**src/rtl/reg_wb_arbiter.sv**
```systemverilog
// Writeback arbiter: grants one of two writeback requesters onto a registered
// register-file write port and tracks pending destination registers.
// Define WB_ARB_RR_EN for round-robin contention; otherwise b has fixed priority.
module reg_wb_arbiter (
  input  logic        clk,
  input  logic        rst,
  input  logic        a_valid,
  input  logic [4:0]  a_addr,
  input  logic [31:0] a_data,
  output logic        a_ready,
  input  logic        b_valid,
  input  logic [4:0]  b_addr,
  input  logic [31:0] b_data,
  output logic        b_ready,
  output logic        write_reg_enable,
  output logic [4:0]  rd_addr,
  output logic [31:0] rd_write_data,
  input  logic        mark_valid,
  input  logic [4:0]  mark_addr,
  input  logic [4:0]  rs1_addr,
  input  logic [4:0]  rs2_addr,
  output logic        rs1_busy,
  output logic        rs2_busy
);

  logic        contend_a;
  logic        xfer;
  logic        xfer_wr;
  logic [4:0]  xfer_addr;
  logic [31:0] xfer_data;
  logic [31:0] busy;
  logic [31:0] busy_next;

`ifdef WB_ARB_RR_EN
  typedef enum logic {PREF_B = 1'b0, PREF_A = 1'b1} pref_t;
  pref_t pref;
  pref_t pref_next;

  always_ff @(posedge clk or posedge rst) begin
    if (rst) pref <= PREF_B;
    else     pref <= pref_next;
  end

  always_comb begin
    pref_next = pref;
    if (a_valid && b_valid)
      pref_next = (pref == PREF_B) ? PREF_A : PREF_B;
  end

  assign contend_a = (pref == PREF_A);
`else
  assign contend_a = 1'b0;
`endif

  always_comb begin
    a_ready = 1'b0;
    b_ready = 1'b0;
    if (!rst) begin
      if (a_valid && (!b_valid || contend_a)) a_ready = 1'b1;
      else if (b_valid)                       b_ready = 1'b1;
    end
  end

  assign xfer      = a_ready | b_ready;
  assign xfer_addr = a_ready ? a_addr : b_addr;
  assign xfer_data = a_ready ? a_data : b_data;
  assign xfer_wr   = xfer && (xfer_addr != '0);

  always_ff @(posedge clk or posedge rst) begin
    if (rst) begin
      write_reg_enable <= 1'b0;
      rd_addr          <= '0;
      rd_write_data    <= '0;
    end else begin
      write_reg_enable <= xfer_wr;
      if (xfer_wr) begin
        rd_addr       <= xfer_addr;
        rd_write_data <= xfer_data;
      end
    end
  end

  // Set is applied after clear so a fresh reservation survives a same-edge retire.
  always_comb begin
    busy_next = busy;
    if (xfer_wr) busy_next[xfer_addr] = 1'b0;
    if (mark_valid && (mark_addr != '0)) busy_next[mark_addr] = 1'b1;
    busy_next[0] = 1'b0;
  end

  always_ff @(posedge clk or posedge rst) begin
    if (rst) busy <= '0;
    else     busy <= busy_next;
  end

  assign rs1_busy = busy[rs1_addr];
  assign rs2_busy = busy[rs2_addr];

endmodule

```
**config.mk**
```make
export PLATFORM = ihp-sg13g2
export DESIGN_NAME = reg_wb_arbiter
export DESIGN_NICKNAME = d
export VERILOG_FILES = /design/src/rtl/reg_wb_arbiter.sv
export SDC_FILE = /design/constraint.sdc
export NUM_CORES = 1
export LEC_CHECK = 0
export ABC_AREA = 1
export ABC_CLOCK_PERIOD_IN_PS = 2100
export CAP_MARGIN = 20
export CORE_AREA = 20 20 149 178
export CTS_BUF_LIST = sg13g2_buf_8
export DETAILED_ROUTE_END_ITERATION = 8
export DIE_AREA = 0 0 169 198
export DONT_BUFFER_PORTS = 1
export MAX_ROUTING_LAYER = Metal4
export PLACE_DENSITY = 0.55
export SETUP_SLACK_MARGIN = 0.1
export SKIP_LAST_GASP = 1
export SLEW_MARGIN = 15
export SYNTH_ARGS = -nofsm -noshare
export SYNTH_HDL_FRONTEND = slang
export SYNTH_SLANG_ARGS = --single-unit
```
**constraint.sdc**
```tcl
create_clock -name clk -period 2.1 [get_ports clk]
set_clock_uncertainty 0.05 [all_clocks]
set_input_delay 0.105 -clock clk [delete_from_list [all_inputs] [get_ports clk]]
set_output_delay 0.105 -clock clk [all_outputs]
set_load 0.02 [all_outputs]
```
==> results.cfg, run 1 <==
[outcome]
status = finished, violations left
violations = max-fanout violations

[clock_tree]
post_cts_resized = 0
root_buffer = buf_8
cts-htree-levels = 4
holdBufCountCts = 1
insertion_delay_ps = 220
path_clk_slew_ps = 30
clockBufferDepth = 2
cts_buffers = 17
cts_sinks = 69
cts_tree = done
post-cts-setup-buffer-count = 0

[sta]
fin_tns_setup_ps = 0
setup_slack_ps = 454
finalSetupViolations = 0
relSlewSlack_pct = 80.4
worst_slew_pin_slew_ps = 492
slew_viol_final = 0
drv_fanout = 1
rsz0062_at_grt = false
fmax_ghz = 0.607
hold_viol = 0
min_period_ps = 1650
period_share_pct = 78.4

[global_route]
grt_pass1_wl_mm = 27.2
grt_overflow = 0
antenna_found_initial = 0
grtUsageTotal_pct = 10.4
grt_pass1_vias = 3827
grt_max_degree = 21

[layout]
register_area_mm2 = 0.00338
final_util_pct = 41.4
stdcell_count = 613
syn_to_final_growth_pct = 5.11
fin_nets = 698
n_antenna_cell = 0
fillers = 1297
drive_gt1_share_pct = 8.48
multi_input_area_mm2 = 0.00394

[placement]
place_inst = 583
dp_hpwl_mm = 14.5
io_buffers = 0
gp_routability_congestion = 0.770
pre_cts_ws_ps = 395

[yosys]
yosysMostFrequentCell = nand2_1
synth_seq_cells = 69
mappedNetlistArea_mm2 = 0.00784
synth_top_cell_area_share_pct = 43.1
synth_common_cells = nand2_1 (256), nand3_1 (78), dfrbpq_1 (69), mux2_1 (32), inv_1 (29)
yosys_warnings = 1
syn_nets = 670
synth_area_leaders = dfrbpq_1 (43%), nand2_1 (24%), nand3_1 (9.0%), mux2_1 (7.4%), nand2_2 (3.5%)
synth_cells = 576
syn_avg_cell_area_um2 = 13.6
synth_ff_type = dfrbpq_1
yosysTopAreaCell = dfrbpq_1
ys_seq_area_share_pct = 43.1
ys_types = 23

[detailed_routing]
wl_metal2_mm = 9.19
drtAntennaViolNets = 0
dr.pass1.iters = 4
drt_iter0_markers = 241
routed-wl-metal4_um = 621
drc = 0
vias = 3736
vias_per_cell = 6.09
wl_metal3_mm = 8.03
routed_wl_mm = 17.8
top_layer_used = Metal4
wl_per_cell_um = 29.1

[floorplan]
nWellTaps = 0
ios = 136
chipWidth_um = 169
rows = 41
die_h_um = 198
die_area_mm2 = 0.0335
start_util_pct = 39.3
core_mm2 = 0.0199

[power]
pwr-share-comb_pct = 11.8
leakagePower_uw = 0.756
power.internal_uw = 2900
power_density_mw_per_mm2 = 452
switching_share_pct = 22.2
p_sw_uw = 826
p_seq_share_pct = 62.0
vdd_drop_max_mv = 6.79
pwr-share-clk_pct = 26.2

[setup_path]
ff2ff_setup_slack_ps = 1540
cp_data_required_time_ps = 2150
worstSetupStartpointType = input pin
setup.worst_path.class = input pin to register
cp-end-kind = register
critPathArrivalTime_ps = 1700
cp_max_fo = 8

[hold_path]
hold_path.class = input pin to register

[run]
cap_viol_max_count = 0
==> cells in the final DEF, fill, tap and decap left out, types with 6 or more instances in the layout <==
cell type    n
nand2_1    256
nand2_2     25
nor2_1      15
nand2b_1    10
nand3_1     78
buf_8       17
buf_1       35
mux2_1      32
a21oi_1      6
o21ai_1      6
dfrbpq_1    69
inv_1       40
==> registers in the layout (all words and copies together) (netlist names) <==
register / count
write_reg_enable: 1
busy: 31
rd_addr: 5
rd_write_data: 32
==> final timing paths <==
| path | startpoint | endpoint | cells past startpoint |
|---|---|---|---|
| max in group asynchronous | rst | busy[21]$_DFF_PP0_ | 6 |
| min in group asynchronous | rst | rd_write_data[26]$_DFFE_PP0P_ | 2 |
| max | rst | busy[7]$_DFF_PP0_ | 9 |
| max reg2reg | rd_write_data[1]$_DFFE_PP0P_ | rd_write_data[1]$_DFFE_PP0P_ | 2 |
| min reg2reg | busy[14]$_DFF_PP0_ | busy[14]$_DFF_PP0_ | 2 |
| min | mark_addr[3] | busy[20]$_DFF_PP0_ | 3 |
==> final cells by class <==
cell class	count	area share, %
Clock buffer	17	4.86
Sequential cell	69	41.0
Inverter	32	2.18
Multi-Input combinational cell	447	47.8
Clock inverter	11	0.726
Timing Repair Buffer	37	3.48
==> critical path, cell delays in order <==
cell and delay, ps:
dlygate4sd3_1 370, inv_2 90, nand3_1 190, nand2b_1 80
nor2b_2 180, nor2b_1 450, nand2_1 130, nand2_1 60
nand2_1 50
==> routing by layer <==
layer | vias up | track usage, %
Metal1 | 1945 | -
Metal5 | - | -
Metal3 | 99 | 11.8
Metal2 | 1692 | 18.9
Metal4 | 0 | 0
==> metrics by stage <==
step           hold WS, ps  cell area, um^2  total power, uW
2_1_floorplan          206             7840             2640
3_3_place_gp           226             7750             2760
3_5_place_dp           231             7750             2770
4_1_cts               5.11             8230             3760
5_1_grt               4.14             8240             3900
6_report              12.6             8240             3730
==> logic make-up (layout without fill, tap and decap cells) <==
group | Yosys count | count (layout) | synth area share (%)
simple gates | 403 | 403 | 41.4
compound gates | 12 | 12 | 1.39
buf+inv | 60 | 97 | 6.71
flops | 69 | 69 | 43.1
mux | 32 | 32 | 7.40
==> power by group through the flow <==
stage / logic [uW] / clock network, uW / registers, uW
floorplan: 378 / 0 / 2260
global placement: 429 / 0 / 2340
detailed placement: 440 / 0 / 2330
CTS: 442 / 992 / 2320
global route: 508 / 1050 / 2340
finish: 440 / 976 / 2310
No activity file was read; power rests on OpenSTA's default activity.
==> inputs of run 2 (changes only) <==
--- a/config.mk
+++ b/config.mk
@@ -6,7 +6,7 @@
 export NUM_CORES = 1
 export LEC_CHECK = 0
 export ABC_AREA = 1
-export ABC_CLOCK_PERIOD_IN_PS = 2100
+export ABC_CLOCK_PERIOD_IN_PS = 1700
 export CAP_MARGIN = 20
 export CORE_AREA = 20 20 149 178
 export CTS_BUF_LIST = sg13g2_buf_8
==> constraint.sdc (replaced) <==
create_clock -name clk -period 1.7 [get_ports clk]
set_clock_uncertainty 0.05 [all_clocks]
set_input_delay 0.085 -clock clk [delete_from_list [all_inputs] [get_ports clk]]
set_output_delay 0.085 -clock clk [all_outputs]
set_load 0.02 [all_outputs]
==> results.cfg, run 2 (same netlist as run 1, synthesis figures left out) <==
[run]
cap_viol_max_count = 0

[hold_path]
min_to = busy[5]$_DFF_PP0_
worstHoldPathCells = 3
hold_path.class = input pin to register
min_from = mark_addr[4]

[global_route]
metal3_usage_pct = 11.4
grt_overflow = 0
antenna_found_initial = 0
grtUsageTotal_pct = 10.4
metal4_usage_pct = 0
grt_pass1_wl_mm = 27.2
grt_pass1_vias = 3814
global_route.usage.metal2_pct = 19.4
grt_max_degree = 21
grt.busiest_layer = Metal2

[layout]
reg.largest.list = rd_write_data: 32 flops, busy: 31 flops, rd_addr: 5 flops
regMostFlops = rd_write_data
final_common_cell = nand2_1
n_antenna_cell = 0
largest_reg_flops = 32
syn_to_final_growth_pct = 7.08
final_cell_mix = nand2_1 (256), nand3_1 (78), dfrbpq_1 (69), inv_1 (40), buf_1 (36)
stdcell_count = 625
drive_gt1_share_pct = 9.92
fillers = 1270
fin_nets = 710

[power]
leakagePower_uw = 0.751
pwr-share-comb_pct = 12.1
switching_share_pct = 22.2
pwr-share-clk_pct = 26.0
power_density_mw_per_mm2 = 550
p_seq_share_pct = 61.9
vdd_drop_max_mv = 15.7
p_sw_uw = 1020
power.internal_uw = 3590
total_power_uw = 4620

[sta]
hold_slack_ps = 15.6
fin_tns_setup_ps = 0
rsz0062_at_grt = true
worst_slew_pin_slew_ps = 473
hold_viol = 0
relSlewSlack_pct = 81.1
slew_viol_final = 0
fmax_ghz = 0.662
finalSetupViolations = 0
period_share_pct = 88.9
min_period_ps = 1510
drv_fanout = 1

[detailed_routing]
vias = 3765
drt_iter0_markers = 163
wl_per_cell_um = 28.8
routed_wl_mm = 18.0
drc = 0
vias_per_cell = 6.02
drtAntennaViolNets = 0
dr.pass1.iters = 4

[setup_path]
critPathArrivalTime_ps = 1570
cp-end-kind = register
rr_startpoint = rd_addr[3]$_DFFE_PP0P_
worstRegToRegCells = 2
path_buf_inv = 6
cp_data_required_time_ps = 1760
critPathMaxStageDelay_ps = 390
ff2ff_setup_slack_ps = 1150
cp_max_fo = 6
reg2reg_to = rd_addr[3]$_DFFE_PP0P_
worstSetupStartpointType = input pin
setup.worst_path.class = input pin to register
cpLargestDelayFamily = buffers and inverters
cpMaxStageDelayCell = dlygate4sd3_1
path_cells = dlygate4sd3_1 -> inv_4 -> nand3_1 -> buf_4 -> nand2b_1 -> nand2_2 -> nor2b_2 -> nand2_2 -> buf_1 -> buf_1 -> buf_2 -> nand3_1 -> nand2_1

[clock_tree]
path_clk_slew_ps = 30
insertion_delay_ps = 220
cts-htree-levels = 4
cts_buffers = 17
clockBufferDepth = 2
cts_sinks = 69
cts_tree = done
root_buffer = buf_8

[floorplan]
nWellTaps = 0
ios = 136
chipWidth_um = 169
rows = 41
core_mm2 = 0.0199
die_area_mm2 = 0.0335
start_util_pct = 39.3
die_h_um = 198

[placement]
io_buffers = 0
gp_routability_congestion = 0.774
place_inst = 586
dp_hpwl_mm = 14.6

[outcome]
status = finished, violations left
violations = max-fanout violations
-- run 2: cell type report --
type                       instances  area (um^2)  area share (%)
inverter                          32          183            2.18
sequential                        69         3380            40.2
timing repair buffer              49          434            5.16
clock inverter                    11         59.9           0.713
multi-input combinational        447         3940            46.9
clock buffer                      17          401            4.77
-- run 2: worst max-delay path by stage --
stage / depth (start not counted) / endpoint / from / slack [ps]
after CTS: 12 / rd_write_data[22]$_DFFE_PP0P_ / rst / 130
after detailed placement: 9 / rd_write_data[11]$_DFFE_PP0P_ / a_valid / 160
final: 13 / rd_write_data[27]$_DFFE_PP0P_ / rst / 190
after global routing: 12 / rd_write_data[13]$_DFFE_PP0P_ / rst / 70
after global placement: 9 / rd_write_data[13]$_DFFE_PP0P_ / a_valid / 210
after floorplan: 13 / rd_addr[1]$_DFFE_PP0P_ / rst / 290
-- run 2: power groups by stage --
stage               sequential, uW  clock, uW  combinational, uW
finish                        2860       1200                559
global route                  2890       1290                639
CTS                           2870       1230                553
detailed placement            2880          0                545
global placement              2880          0                535
floorplan                     2790          0                468
-- run 2: metal layers --
layer	share of wire (%)	routed length (um)
Metal2	54	9660
Metal3	44	7900
Metal4	2.4	430
Metal5	0	0
-- run 2: timing repair --
action	4_1_cts	5_1_grt
resized for setup	0	7
hold endpoints to repair	15	0
setup buffers	0	7
endpoints found under the setup margin	0	32
hold buffers	4	0
-- run 2: metrics by stage --
step | setup WS, ps | util [%] | instance area, um^2
after detailed placement | 159 | 39.1 | 7800
after floorplan | 287 | - | 7850
final | 189 | 42.1 | 8400
after global routing | 65.1 | 42.1 | 8400
after global placement | 211 | 39.1 | 7800
after CTS | 128 | 41.7 | 8320
-- run 2: worst min-delay path: stages --
cell and delay [ps]:
nor3_1 70, nand2_1 50, nand2_1 40
==> inputs of run 3 (changes only) <==
--- a/config.mk
+++ b/config.mk
@@ -5,13 +5,12 @@
 export SDC_FILE = /design/constraint.sdc
 export NUM_CORES = 1
 export LEC_CHECK = 0
-export ABC_AREA = 1
 export ABC_CLOCK_PERIOD_IN_PS = 1700
 export CAP_MARGIN = 20
-export CORE_AREA = 20 20 149 178
+export CORE_AREA = 20 20 147 175
 export CTS_BUF_LIST = sg13g2_buf_8
 export DETAILED_ROUTE_END_ITERATION = 8
-export DIE_AREA = 0 0 169 198
+export DIE_AREA = 0 0 167 195
 export DONT_BUFFER_PORTS = 1
 export MAX_ROUTING_LAYER = Metal4
 export PLACE_DENSITY = 0.55
==> results.cfg, run 3 <==
[yosys]
syn_nets = 486
synth_common_cells = mux2_1 (77), dfrbpq_1 (69), a21o_1 (33), inv_1 (30), o21ai_1 (29)
mappedNetlistArea_mm2 = 0.00756
synth_top_cell_area_share_pct = 44.7
yosysTopAreaCell = dfrbpq_1
synth-compound-area-share_pct = 13.0
synth_xor_area_share_pct = 0
synth_cells = 392
synth_area_leaders = dfrbpq_1 (45%), mux2_1 (18%), mux4_1 (6.5%), a21o_1 (5.5%), o21ai_1 (3.5%)
ys_seq_area_share_pct = 44.7
synth_comb_area_leader = multiplexers
synthSimpleGateAreaFrac_pct = 10.3
syn_avg_cell_area_um2 = 19.3
yosys_warnings = 1
synth_mux_area_share_pct = 25.0
synth_seq_cells = 69
synth_ff_type = dfrbpq_1
ys_types = 33
yosysMostFrequentCell = mux2_1

[outcome]
violations = max-fanout violations
status = finished, violations left

[layout]
drive_gt1_share_pct = 6.79
fillers = 1179
reg.largest.list = rd_write_data: 32 flops, busy: 31 flops, rd_addr: 5 flops
syn_to_final_growth_pct = 6.38
postLayoutCellArea_mm2 = 0.00805
largest_reg_flops = 32
regMostFlops = rd_write_data
final_cell_mix = mux2_1 (77), dfrbpq_1 (69), inv_1 (41), a21o_1 (33), o21ai_1 (29)
final_common_cell = mux2_1
fin_nets = 512
n_antenna_cell = 0

[clock_tree]
insertion_delay_ps = 230
cts_buffers = 17
post_cts_resized = 0
cts-htree-levels = 4
cts_tree = done
root_buffer = buf_8
cts_sinks = 69
path_clk_slew_ps = 30
post-cts-setup-buffer-count = 0
clockBufferDepth = 2

[floorplan]
chipWidth_um = 167
start_util_pct = 39.5
nWellTaps = 0
die_h_um = 195
rows = 40
die_area_mm2 = 0.0326
core_mm2 = 0.0192
ios = 136

[detailed_routing]
dr.pass1.iters = 4
drtAntennaViolNets = 0
drc = 0
routed_wl_mm = 16.6
drt_iter0_markers = 196
vias_per_cell = 7.07
wl_per_cell_um = 38.8
vias = 3017

[global_route]
grt_pass1_vias = 3221
grt_pass1_wl_mm = 24.6
grtUsageTotal_pct = 9.56
grt_max_degree = 17
grt_overflow = 0
antenna_found_initial = 0

[placement]
pre_cts_ws_ps = 259
place_area_mm2 = 0.00746
io_buffers = 0
gp_routability_congestion = 0.780
dp_hpwl_mm = 13.2

[setup_path]
setup.worst_path.class = register to output port
worstSetupStartpointType = register
cpMaxStageDelayCell = nand3_1
path_cells = mux2_1 -> a221oi_1 -> nor3_1 -> a22oi_1 -> nand3_1
cp_data_required_time_ps = 1560
critPathArrivalTime_ps = 1110
cp-end-kind = output port
critPathMaxStageDelay_ps = 220
cp_max_fo = 3

[power]
leakagePower_uw = 0.736
power_density_mw_per_mm2 = 574
vdd_drop_max_mv = 5.86

[sta]
drv_fanout = 1
setup_slack_ps = 452
rsz0062_at_grt = false
worst_slew_pin_slew_ps = 395
min_period_ps = 1250
fin_tns_setup_ps = 0
finalSetupViolations = 0
hold_viol = 0
fmax_ghz = 0.801
relSlewSlack_pct = 84.2
slew_viol_final = 0
period_share_pct = 73.4

[run]
cap_viol_max_count = 0

[hold_path]
hold_path.class = input pin to register
-- run 3: cell types whose count changed after synthesis, sizes merged, moves of 9 or more --
cell	change
mux2	+45
o21ai	+23
nor2b	+9
nand3	-70
nor2	-9
mux4	+13
a21o	+33
nand2	-266
-- run 3: final cells by class --
type	count	area (um^2)	area share, %
multi-input cells	263	3650	45.4
clock inverters	11	59.9	0.744
clock buffers	17	401	4.98
flip-flops and latches	69	3380	42.0
repair buffers	36	381	4.74
inverters	31	174	2.16
-- run 3: through the flow --
step / hold slack (ps) / std cells / utilization, % / total power, uW
detailed placement: 182 / 391 / 38.9 / 3420
global route: 0.485 / 427 / 42.0 / 4810
CTS: 0.468 / 427 / 42.0 / 4650
finish: 4.78 / 427 / 42.0 / 4620
floorplan: 182 / 392 / - / 3280
global placement: 174 / 391 / 38.9 / 3400
-- run 3: worst paths after layout --
check | cells after the start | startpoint | endpoint | slack, ps
worst min register to register | 1 | busy[28]$_DFF_PP0_ | busy[28]$_DFF_PP0_ | 270
min in group asynchronous | 2 | rst | busy[21]$_DFF_PP0_ | 110
worst min-delay path | 2 | mark_addr[0] | busy[14]$_DFF_PP0_ | 5
worst max-delay path | 5 | busy[4]$_DFF_PP0_ | rs2_busy | 450
worst max register to register | 2 | rd_addr[0]$_DFFE_PP0P_ | rd_addr[0]$_DFFE_PP0P_ | 1100
max in group asynchronous | 5 | rst | busy[6]$_DFF_PP0_ | 780
-- run 3: cell families after synthesis --
kind of cell | after synthesis
compound gates | 89
mux | 90
flops | 69
simple gates | 84
buf+inv | 60
-- run 3: worst max-delay path, delay by kind of cell (launching register included) --
| family | cells | cell delay (ps) |
|---|---|---|
| AO/OA/AOI/OAI | 2 | 260 |
| flip-flops | 1 | 200 |
| multiplexers | 1 | 130 |
| AND/OR/NAND/NOR | 2 | 290 |
-- run 3: metal layers --
metal / wire length, um / GRT usage [%] / vias up
Metal1: - / - / 1529
Metal3: 8080 / 11.9 / 44
Metal5: 0 / - / -
Metal2: 8280 / 16.1 / 1444
Metal4: 227 / 0 / 0
-- run 3: what timing repair did --
item / in CTS / in global routing
hold endpoints to repair: 15 / 0
setup endpoints to repair: 0 / 0
hold buffers: 8 / 0
-- run 3: where the power goes --
part,switching [uW],internal [uW]
combinational,232,363
sequential,243,2560
clock,473,746
total,948,3670
